`src/rtl/fetch_stage.sv`:
```
// fetch_stage: issues PC-ordered imem requests, pairs responses with their PC, buffers them for decode.
module fetch_stage #(
    parameter int PCLEN = 10,
    parameter int ILEN  = 32,
    parameter int DEPTH = 2
) (
    input  logic             clock,
    input  logic             reset,
    input  logic [PCLEN-1:0] pc,
    output logic             pc_stall,
    input  logic             flush,
    output logic             imem_req,
    output logic [PCLEN-1:0] imem_addr,
    input  logic             imem_gnt,
    input  logic             imem_rvalid,
    input  logic [ILEN-1:0]  imem_rdata,
    output logic             id_valid,
    input  logic             id_ready,
    output logic [ILEN-1:0]  id_instr,
    output logic [PCLEN-1:0] id_pc,
    output logic [PCLEN-1:0] id_pcplus1
);
    localparam int CW = $clog2(DEPTH + 1);
    localparam int IW = DEPTH > 1 ? $clog2(DEPTH) : 1;
    typedef enum logic {RUN, DRAIN} state_t;
    state_t state;
    logic [CW-1:0] outstanding, count, drop, drop_next;
    logic [CW:0] occupancy;
    logic [IW-1:0] tag_wp, tag_rp, out_wp, out_rp;
    logic [PCLEN-1:0] tag_mem [DEPTH];
    logic [ILEN-1:0] instr_mem [DEPTH];
    logic [PCLEN-1:0] pc_mem [DEPTH];
    logic [PCLEN-1:0] pc1_mem [DEPTH];
    logic credit, grant, take, discard, pop;
    function automatic logic [IW-1:0] bump(input logic [IW-1:0] p);
        return p == IW'(DEPTH - 1) ? '0 : p + IW'(1);
    endfunction
    always_comb begin
        occupancy = {1'b0, outstanding} + {1'b0, count};
        credit = occupancy < (CW+1)'(DEPTH);
        imem_req = !reset && state == RUN && !flush && credit;
        imem_addr = pc;
        grant = imem_req && imem_gnt;
        pc_stall = !flush && !grant;
        discard = imem_rvalid && drop != '0;
        take = imem_rvalid && drop == '0 && outstanding != '0;
        id_valid = !reset && count != '0;
        pop = id_valid && id_ready;
        // on a flush, every request still in flight (dropped or not) must be swallowed later
        drop_next = flush ? drop + outstanding - CW'(discard || take) : drop - CW'(discard);
        id_instr = instr_mem[out_rp];
        id_pc = pc_mem[out_rp];
        id_pcplus1 = pc1_mem[out_rp];
    end
    always_ff @(posedge clock) begin
        if (reset) begin
            state <= RUN;
            outstanding <= '0;
            count <= '0;
            drop <= '0;
            tag_wp <= '0;
            tag_rp <= '0;
            out_wp <= '0;
            out_rp <= '0;
            for (int i = 0; i < DEPTH; i++) begin
                tag_mem[i] <= '0;
                instr_mem[i] <= '0;
                pc_mem[i] <= '0;
                pc1_mem[i] <= '0;
            end
        end else begin
            drop <= drop_next;
            state <= drop_next != '0 ? DRAIN : RUN;
            if (flush) begin
                outstanding <= '0;
                count <= '0;
                tag_wp <= '0;
                tag_rp <= '0;
                out_wp <= '0;
                out_rp <= '0;
            end else begin
                outstanding <= outstanding + CW'(grant) - CW'(take);
                count <= count + CW'(take) - CW'(pop);
                if (grant) begin
                    tag_mem[tag_wp] <= pc;
                    tag_wp <= bump(tag_wp);
                end
                if (take) begin
                    instr_mem[out_wp] <= imem_rdata;
                    pc_mem[out_wp] <= tag_mem[tag_rp];
                    pc1_mem[out_wp] <= tag_mem[tag_rp] + PCLEN'(1);
                    out_wp <= bump(out_wp);
                    tag_rp <= bump(tag_rp);
                end
                if (pop) out_rp <= bump(out_rp);
            end
        end
    end
    a_spurious_rsp: assert property (@(posedge clock) disable iff (reset)
        !(imem_rvalid && outstanding == '0 && drop == '0));
    a_no_overflow: assert property (@(posedge clock) disable iff (reset)
        occupancy <= (CW+1)'(DEPTH));
endmodule
```
`config.mk`:
```
export PLATFORM = asap7
export DESIGN_NAME = fetch_stage
export DESIGN_NICKNAME = d
export VERILOG_FILES = /design/src/rtl/fetch_stage.sv
export SDC_FILE = /design/constraint.sdc
export NUM_CORES = 1
export LEC_CHECK = 0
export ABC_AREA = 1
export BUFFER_PORTS_ARGS = -buffer_cell BUFx2_ASAP7_75t_R
export CAP_MARGIN = 0
export CORE_MARGIN = 1.2
export CORE_UTILIZATION = 45
export CORNER = WC
export CTS_CLUSTER_DIAMETER = 20
export DETAILED_ROUTE_END_ITERATION = 12
export PLACE_DENSITY = 0.67
export SLEW_MARGIN = 30
export SYNTH_ARGS = -nofsm -noshare
export SYNTH_HDL_FRONTEND = slang
export SYNTH_SLANG_ARGS = --single-unit
```
`constraint.sdc`:
```
# times in ps, capacitances in fF
create_clock -name clock -period 555 [get_ports clock]
set_input_delay 55.5 -clock clock [delete_from_list [all_inputs] [get_ports clock]]
set_output_delay 55.5 -clock clock [all_outputs]
set_load 1 [all_outputs]
```
==> flow_metrics.env, run 1 <==
export IMPL_outcome="complete, no violations"
export IMPL_p_clk_share_pct=46.5
export IMPL_crit_arrival_ps=621
export IMPL_timing_slew_headroom_pct=41.8
export IMPL_die_h_um=16.8
export IMPL_min_from="id_ready"
export IMPL_start_util_pct=46.4
export IMPL_cts_tree="built"
export IMPL_rr_startpoint="outstanding[0]"
export IMPL_gr_total_overflow=0
export IMPL_ys_types=31
export IMPL_syn_avg_cell_area_um2=0.128
export IMPL_wl_per_cell_um=1.87
export IMPL_sw_frac_of_total_pct=21.8
export IMPL_cp_required_ps=654
export IMPL_finalCritPeriodShare_pct=94.0
export IMPL_diodes=0
export IMPL_hold_viol=0
export IMPL_worst_setup_path_start_kind="flip-flop"
export IMPL_grt_pass1_vias=6165
export IMPL_drc=0
export IMPL_power_frac_seq_pct=45.9
export IMPL_max_freq_mhz=1920
export IMPL_clk_pin_slew_ps=22
export IMPL_num_nets_final=880
export IMPL_syn_area_um2=93.6
export IMPL_slew_violations=0
export IMPL_r2r_cells=6
export IMPL_p_int_uw=400
export IMPL_cts_root_buffer="BUFx4"
export IMPL_cpPeakStageDelay_ps=120
export IMPL_first_pass_iters=4
export IMPL_critPathLaunch="outstanding[0]"
export IMPL_placed_cells=828
export IMPL_rsz0062_at_grt="false"
export IMPL_grt_pass1_wl_mm=2.86
export IMPL_antenna_left=0
export IMPL_crit_path_max_fanout=41
export IMPL_numCtsBuffers=17
export IMPL_rows=52
export IMPL_worstSetupPathType="reg2reg"
export IMPL_synth_warning_count=1
export IMPL_fin_skew_ps=7.82
export IMPL_hold_depth=3
export IMPL_layoutNonFillerInstCount=949
export IMPL_port_buffers=112
export IMPL_clock_path_buffers=2
export IMPL_drt_iter0_markers=154
export IMPL_setup_viol=0
export IMPL_min_period_ps=522
export IMPL_synth_nets=778
export IMPL_max_cap_violations=0
export IMPL_hold_path_class="in2reg"
export IMPL_vias=6404
export IMPL_post_dp_hpwl_mm=1.19
export IMPL_coreArea_um2=202
export IMPL_grt_usage_pct=7.68
export IMPL_synthCells=730
export IMPL_die_w_um=16.8
export IMPL_h_tree_depth=4
export IMPL_vias_per_cell=6.75
export IMPL_syn_to_final_growth_pct=14.1
export IMPL_finalSetupTns_ps=0
export IMPL_ios=113
export IMPL_grt_max_degree=47
export IMPL_drt_total_wl_mm=1.77
export IMPL_end_kind="flip-flop"
export IMPL_drive_gt1_share_pct=34.7
export IMPL_p_sw_uw=112
export IMPL_power_density_nw_per_um2=4810
export IMPL_routabilityCongestion=0.539
export IMPL_dieArea_um2=283
export IMPL_cts_num_sinks=137
export IMPL_slowest_stage="BUFx2"
export IMPL_synth_seq_area_share_pct=42.7
export IMPL_max_slew_worst_pin_slew_ps=186
export IMPL_vdd_drop_max_mv=1.83
export IMPL_synth_ff_type="DFFHQNx1"
export IMPL_ys_ff_latch=137
export IMPL_cts_resized=0
export IMPL_combPwrFrac_pct=7.7
export IMPL_async_flop_share_pct=0
export IMPL_clkLatencyLatePin_ps=122
export IMPL_path_cells="NAND2x1, AND4x1, BUFx2, AND2x2, AO21x1, OA21x2"
export IMPL_p_leak_uw=1.37
path summary, 6_finish.rpt:
check / slack (ps) / end
worst max-delay path: 33 / count[1]
worst min-delay path: 9 / flip-flop
worst max register to register: 33 / count[1]
worst min register to register: 77 / pc1_mem[0][7]
critical path: cells and delay by family (launching register included):
| kind | cells | cell delay [ps] |
|---|---|---|
| AND/OR/NAND/NOR | 3 | 202 |
| flip-flops | 1 | 109 |
| AO/OA/AOI/OAI | 2 | 65 |
| buffers and inverters | 1 | 120 |
synthesized netlist by cell type (6+ instances only):
cell type / count / area, µm²
OA21x2: 8 / 0.816
BUFx2: 81 / 5.90
BUFx3: 41 / 3.59
OR2x2: 6 / 0.525
OAI21x1: 14 / 1.63
AO21x1: 57 / 4.99
XOR2x2: 9 / 1.44
DFFHQNx1: 137 / 39.9
NAND2x1: 20 / 1.75
INVx1: 122 / 5.34
AO32x1: 78 / 9.10
OAI22x1: 44 / 6.42
AOI21x1: 7 / 0.816
NOR2x1: 63 / 5.51
BUFx6f: 6 / 0.875
sequential cells by signal, indices dropped and copies added, names as in the netlist, named ones only:
register	flops
pc1_mem	20
pc_mem	20
count	2
drop	2
instr_mem	64
tag_mem	20
outstanding	2
tag_rp	1
state	1
out_rp	1
tag_wp	1
out_wp	1
cells by family (layout without fill, tap and decap cells):
family | after synthesis | in the layout | synth area share (%)
buffers and inverters | 258 | 373 | 18.1
AO/OA/AOI/OAI | 209 | 209 | 25.5
flip-flops | 137 | 137 | 42.7
AND/OR/NAND/NOR | 116 | 116 | 12.0
XOR/XNOR | 10 | 10 | 1.71
placed cells by master (no fill, tap or decap), drive strengths merged:
master  count
AO32       78
NAND2      24
AOI21       7
AND2        8
DFFHQN    137
AND4        2
NOR2       66
OAI22      44
NAND3       3
XNOR2       1
OA21        8
NOR3        1
XOR2        9
OR3         2
BUF       241
AO21       57
OAI21      14
OR2         6
INV       132
AND3        4
OA211       1
through the flow:
step / worst slack (ps) / power [µW] / hold slack (ps) / area, µm² / util (%)
2_1_floorplan: 132 / 268 / 69.4 / 93.6 / -
3_3_place_gp: 47.6 / 274 / 77.3 / 94.5 / 46.9
3_5_place_dp: 33.8 / 275 / 77.5 / 94.7 / 47.0
4_1_cts: 12.5 / 517 / 5.89 / 107 / 52.9
5_1_grt: 16.9 / 526 / 2.58 / 107 / 53.0
6_report: 33.2 / 514 / 9.47 / 107 / 53.0
area by class of cell:
class                   instances  area [µm²]
inverters                     126        5.63
repair buffers                215        15.9
clock buffers                  26        5.00
flip-flops and latches        137        40.0
multi-input cells             335        36.7
clock inverters                 6       0.539
well taps                     104        3.03
fillers                      1013        94.9
routing by layer:
metal	track usage, %	routed length (µm)
M2	16.6	673
M3	15.6	868
M4	2.80	167
M5	2.30	63
M6	0	0
M7	0	0
power by group through the flow:
stage	combinational [µW]	sequential, µW	clock, µW
3_5_place_dp	31.2	243	0
6_report	39.4	236	239
3_3_place_gp	30.8	243	0
5_1_grt	41.5	235	249
2_1_floorplan	24.7	243	0
4_1_cts	39.4	236	242
timing repair:
action | CTS | global route
hold endpoints to repair | 92 | 0
setup buffers | 0 | 1
endpoints found under the setup margin | 0 | 4
hold buffers | 88 | 0
Note: power is estimated with default switching activity, not from simulation.
==> run 2: changes to the inputs <==
--- a/config.mk
+++ b/config.mk
@@ -13,7 +13,7 @@
 export CORNER = WC
 export CTS_CLUSTER_DIAMETER = 20
 export DETAILED_ROUTE_END_ITERATION = 12
-export PLACE_DENSITY = 0.67
+export PLACE_DENSITY = 0.72
 export SLEW_MARGIN = 30
 export SYNTH_ARGS = -nofsm -noshare
 export SYNTH_HDL_FRONTEND = slang
==> flow_metrics.env, run 2 (synthesis results as in run 1) <==
export IMPL_utilization_pct=53.5
export IMPL_cts_num_sinks=137
export IMPL_worstSetupPathType="reg2out"
export IMPL_fin_skew_ps=8.00
export IMPL_coreArea_um2=202
export IMPL_power_density_nw_per_um2=5030
export IMPL_num_nets_final=880
export IMPL_rr_startpoint="outstanding[1]"
export IMPL_start_util_pct=46.4
export IMPL_cts_tree="built"
export IMPL_clock_path_buffers=2
export IMPL_max_freq_mhz=1920
export IMPL_vdd_drop_max_mv=2.20
export IMPL_worst_setup_path_start_kind="flip-flop"
export IMPL_routabilityCongestion=0.530
export IMPL_power_total_uw=542
export IMPL_wl_per_cell_um=1.76
export IMPL_final_common_cell="BUFx2"
export IMPL_vias=6284
export IMPL_outcome="complete, no violations"
export IMPL_rows=52
export IMPL_min_period_ps=520
export IMPL_rsz0062_at_grt="false"
export IMPL_finalCritPeriodShare_pct=93.7
export IMPL_max_slew_worst_pin_slew_ps=177
export IMPL_regMostFlops="instr_mem"
export IMPL_first_pass_iters=4
export IMPL_cts_root_buffer="BUFx4"
export IMPL_wl_m4_um=159
export IMPL_end_kind="output port"
export IMPL_p_leak_uw=1.39
export IMPL_hold_path_class="in2reg"
export IMPL_clk_pin_slew_ps=23
export IMPL_grt_usage_pct=7.23
export IMPL_crit_path_max_fanout=48
export IMPL_timing_slew_headroom_pct=44.7
export IMPL_diodes=0
export IMPL_p_int_uw=423
export IMPL_slew_violations=0
export IMPL_power_frac_seq_pct=43.4
export IMPL_final_cell_mix="209 x BUFx2, 136 x DFFHQNx1, 122 x INVx1, 78 x AO32x1, 63 x NOR2x1"
export IMPL_drt_total_wl_mm=1.67
export IMPL_drt_iter0_markers=132
export IMPL_numCtsBuffers=17
export IMPL_path_cells="BUFx6f, NOR2x1, AO21x1, BUFx2"
export IMPL_die_w_um=16.8
export IMPL_largest_reg_flops=64
export IMPL_setup_viol=0
export IMPL_cpPeakStageDelay_ps=133
export IMPL_drive_gt1_share_pct=34.7
export IMPL_die_h_um=16.8
export IMPL_rr_endpoint="pc1_mem[1][9]"
export IMPL_max_cap_violations=0
export IMPL_clkLatencyLatePin_ps=123
export IMPL_crit_arrival_ps=464
export IMPL_ios=113
export IMPL_hold_depth=4
export IMPL_grt_pass1_wl_mm=2.69
export IMPL_post_dp_hpwl_mm=1.11
export IMPL_routed_top_layer="M5"
export IMPL_cp_required_ps=500
export IMPL_grt_max_degree=49
export IMPL_dieArea_um2=283
export IMPL_vias_per_cell=6.62
export IMPL_drc=0
export IMPL_r2r_slack_ps=62
export IMPL_port_buffers=112
export IMPL_r2r_cells=7
export IMPL_p_sw_uw=118
export IMPL_slowest_stage="DFFHQNx3"
export IMPL_grt_pass1_vias=5849
export IMPL_antenna_left=0
export IMPL_hold_viol=0
export IMPL_min_from="id_ready"
export IMPL_finalSetupTns_ps=0
export IMPL_syn_to_final_growth_pct=15.2
export IMPL_route_layer_m2_wl_um=663
export IMPL_p_clk_share_pct=49.2
export IMPL_h_tree_depth=4
export IMPL_combPwrFrac_pct=7.3
export IMPL_sw_frac_of_total_pct=21.8
export IMPL_gr_total_overflow=0
export IMPL_dr_wl_m3_um=787
## run 2: per-layer routing
| layer | track usage, % | vias to the layer above |
|---|---|---|
| M7 | 0 | - |
| M6 | 0 | 0 |
| M5 | 2.41 | 0 |
| M4 | 2.88 | 63 |
| M3 | 13.9 | 314 |
| M2 | 16.1 | 3337 |
| M1 | - | 2570 |
## run 2: worst max-delay path by stage
stage | start | to | cells past startpoint | slack [ps]
4_1_cts | flip-flop | id_instr[14] | 4 | 24
6_report | flip-flop | id_instr[9] | 4 | 35
5_1_grt | flip-flop | id_instr[5] | 4 | 18
3_3_place_gp | outstanding[1] | outstanding[0] | 7 | 72
3_5_place_dp | outstanding[1] | outstanding[0] | 7 | 68
2_1_floorplan | outstanding[0] | count[1] | 8 | 132
## run 2: area by class of cell
cell class	count	area (µm²)
Clock buffer	25	5.53
Clock inverter	7	0.933
Fill cell	980	93.9
Inverter	126	5.63
Multi-Input combinational cell	335	36.7
Sequential cell	137	40.0
Tap cell	104	3.03
Timing Repair Buffer	215	16.0
## run 2: what timing repair did
action	in CTS	in global routing
resized for setup	0	1
hold buffers	88	0
endpoints found under the hold margin	92	0
setup buffers	0	0
endpoints found under the setup margin	0	3
## run 2: critical path: cells and delay by family (launching register included)
family                 cells  cell delay, ps
flip-flops                 1             133
buffers and inverters      2             107
AO/OA/AOI/OAI              1              40
AND/OR/NAND/NOR            1              34
## run 2: metrics by stage
step           setup slack (ps)  instances  hold WS (ps)  instance area, µm²
6_report                   35.2        949          6.76                 108
4_1_cts                    24.1        947          4.09                 107
5_1_grt                    17.9        949         0.896                 108
3_5_place_dp               67.8        827          77.5                94.6
2_1_floorplan               132        730          69.4                93.6
3_3_place_gp               72.2        827          77.8                94.6
## run 2: power by group through the flow
stage	clock network [µW]	registers, µW	logic, µW
CTS	270	235	39.3
global route	277	235	41.6
detailed placement	0	243	31.2
finish	267	235	39.8
floorplan	0	243	24.7
global placement	0	243	31.1
==> run 3: changes to the inputs <==
--- a/config.mk
+++ b/config.mk
@@ -5,7 +5,6 @@
 export SDC_FILE = /design/constraint.sdc
 export NUM_CORES = 1
 export LEC_CHECK = 0
-export ABC_AREA = 1
 export BUFFER_PORTS_ARGS = -buffer_cell BUFx2_ASAP7_75t_R
 export CAP_MARGIN = 0
 export CORE_MARGIN = 1.2
==> flow_metrics.env, run 3 <==
export IMPL_rsz0062_at_grt="false"
export IMPL_rows=53
export IMPL_crit_path_end="id_pcplus1[8]"
export IMPL_regMostFlops="instr_mem"
export IMPL_synth_warning_count=1
export IMPL_synthTopCellsByArea="DFFHQNx1 41%, OA21x2 16%, OAI21x1 7.6%"
export IMPL_crit_path_max_fanout=46
export IMPL_largest_reg_flops=64
export IMPL_clk_pin_slew_ps=23
export IMPL_hold_viol=0
export IMPL_numCtsBuffers=17
export IMPL_grt_max_degree=105
export IMPL_vias=6919
export IMPL_power_density_nw_per_um2=4410
export IMPL_p_clk_share_pct=46.9
export IMPL_ios=113
export IMPL_min_period_ps=533
export IMPL_cpPeakStageDelay_ps=112
export IMPL_async_flop_share_pct=0
export IMPL_p_int_uw=402
export IMPL_fin_skew_ps=8.62
export IMPL_path_depth=6
export IMPL_drt_total_wl_mm=1.87
export IMPL_port_buffers=112
export IMPL_synth_top_area_share_pct=41.1
export IMPL_worstSetupPathType="reg2out"
export IMPL_power_frac_seq_pct=45.3
export IMPL_max_cap_violations=0
export IMPL_routabilityCongestion=0.531
export IMPL_synthCells=751
export IMPL_synth_most_common_cell="OA21x2"
export IMPL_grt_usage_pct=7.81
export IMPL_wl_per_cell_um=1.80
export IMPL_grt_busiest_layer="M2"
export IMPL_ys_ff_latch=137
export IMPL_drc=0
export IMPL_slowest_stage="DFFHQNx3"
export IMPL_synth_ff_type="DFFHQNx1"
export IMPL_grtUsagem3_pct=14.8
export IMPL_syn_avg_cell_area_um2=0.129
export IMPL_clkLatencyLatePin_ps=124
export IMPL_grtUsagem4_pct=2.75
export IMPL_syn_area_um2=97.2
export IMPL_final_area_um2=118
export IMPL_final_cell_mix="209 x BUFx2, 152 x OA21x2, 136 x DFFHQNx1, 76 x INVx1, 66 x AO21x1"
export IMPL_placed_area_um2=104
export IMPL_coreArea_um2=209
export IMPL_cts_root_buffer="BUFx4"
export IMPL_p_sw_uw=118
export IMPL_combPwrFrac_pct=7.9
export IMPL_outcome="complete, no violations"
export IMPL_finalSetupTns_ps=0
export IMPL_diodes=0
export IMPL_crit_arrival_ps=478
export IMPL_post_dp_hpwl_mm=1.20
export IMPL_die_h_um=17.1
export IMPL_grt_pass1_vias=6374
export IMPL_max_freq_mhz=1880
export IMPL_antenna_left=0
export IMPL_clock_path_buffers=2
export IMPL_rr_endpoint="instr_mem[0][4]"
export IMPL_synth_common_cells="152 x OA21x2, 137 x DFFHQNx1, 77 x INVx1, 66 x AO21x1, 63 x OAI21x1"
export IMPL_dieArea_um2=292
export IMPL_critPathBufInv=4
export IMPL_power_total_uw=522
export IMPL_gr_total_overflow=0
export IMPL_drive_gt1_share_pct=48.7
export IMPL_vdd_drop_max_mv=1.94
export IMPL_timing_slew_headroom_pct=37.9
export IMPL_sw_frac_of_total_pct=22.6
export IMPL_setup_viol=0
export IMPL_final_common_cell="BUFx2"
export IMPL_end_kind="output port"
export IMPL_synth_seq_area_share_pct=41.1
export IMPL_p_leak_uw=1.85
export IMPL_r2r_slack_ps=80
export IMPL_worst_setup_path_start_kind="flip-flop"
export IMPL_rr_startpoint="outstanding[1]"
export IMPL_first_pass_iters=4
export IMPL_grtUsagem2_pct=18.3
export IMPL_cp_required_ps=500
export IMPL_drt_iter0_markers=116
export IMPL_max_slew_worst_pin_slew_ps=199
export IMPL_critPathTopFamily="buffers and inverters"
export IMPL_cts_tree="built"
export IMPL_cts_num_sinks=137
export IMPL_path_cells="BUFx12f, BUFx24, BUFx24, NAND2x1, OA21x2, BUFx2"
export IMPL_synth_top_area_cell="DFFHQNx1"
export IMPL_vias_per_cell=6.64
export IMPL_slew_violations=0
export IMPL_ys_types=33
export IMPL_start_util_pct=46.4
export IMPL_synth_nets=799
export IMPL_syn_to_final_growth_pct=21.7
export IMPL_hold_path_class="in2reg"
export IMPL_num_nets_final=971
export IMPL_cp_common_cell="BUFx24"
export IMPL_grt_pass1_wl_mm=2.99
export IMPL_finalCritPeriodShare_pct=96.1
export IMPL_die_w_um=17.1
export IMPL_h_tree_depth=4
export IMPL_r2r_cells=7
==> run 3: changes by cell type after synthesis, moves of 31 or more <==
cell     delta
NOR2x1     -47
OAI22x1    -44
AO32x1     -74
INVx1      -45
BUFx3      -31
NAND2x1    +40
OA21x2    +144
OAI21x1    +49
==> run 3: worst min path at each step <==
stage                             start            end  cells past startpoint
after global placement     pc_mem[1][5]   pc_mem[1][5]                      2
after CTS                   imem_rvalid        drop[1]                      4
after global routing        imem_rvalid        drop[1]                      4
after floorplan                   pc[0]  tag_mem[0][0]                      1
after detailed placement  pc1_mem[1][3]  pc1_mem[1][3]                      2
final                       imem_rvalid        drop[1]                      4
==> run 3: tightest hold or removal path, cell delays in order <==
cell     delay [ps]
BUFx2            31
NAND2x1          25
AOI22x1          20
OAI21x1          18
==> run 3: power groups by stage <==
stage               logic (µW)  clock network (µW)  registers, µW
detailed placement        32.9                   0            244
floorplan                 23.1                   0            244
global placement          32.1                   0            244
global route              43.2                 255            236
CTS                       41.1                 247            236
finish                    41.0                 245            236
==> run 3: routing by layer <==
metal | wire length [µm] | vias up
M7 | 0 | -
M6 | 0 | 0
M5 | 56 | 0
M4 | 182 | 64
M3 | 867 | 313
M2 | 765 | 3691
M1 | - | 2851
==> run 3: through the flow <==
| stage | cells | utilization (%) | hold WS, ps | setup WS (ps) |
|---|---|---|---|---|
| 2_1_floorplan | 751 | - | 68.2 | 139 |
| 3_3_place_gp | 912 | 49.6 | 92.4 | 91.4 |
| 3_5_place_dp | 914 | 49.8 | 93.0 | 85.5 |
| 4_1_cts | 1036 | 55.7 | 2.41 | 23.2 |
| 5_1_grt | 1042 | 56.5 | 5.00 | 4.56 |
| 6_report | 1042 | 56.5 | 6.47 | 21.8 |
==> run 3: what timing repair did <==
action,CTS,global route
hold buffers,90,0
endpoints found under the setup margin,0,23
setup buffers,0,2
gates resized for setup,0,2
hold endpoints to repair,87,0
==> run 3: kinds of logic (layout without fill, tap and decap cells) <==
kind of cell,count (synthesis),in the layout,share of synthesized area (%)
AOI/OAI and AO/OA,298,298,32.1
DFF,137,137,41.1
buffers and inverters,148,333,9.79
xor gates and xnor gates,13,13,2.14
and+or+nand+nor,155,155,14.9
==> run 3: final cells by class <==
cell class | instances | area [µm²]
Inverter | 77 | 3.38
Clock buffer | 23 | 4.74
Sequential cell | 137 | 40.0
Timing Repair Buffer | 224 | 18.3
Fill cell | 1067 | 91.1
Tap cell | 106 | 3.09
Clock inverter | 9 | 1.08
Multi-Input combinational cell | 466 | 47.8
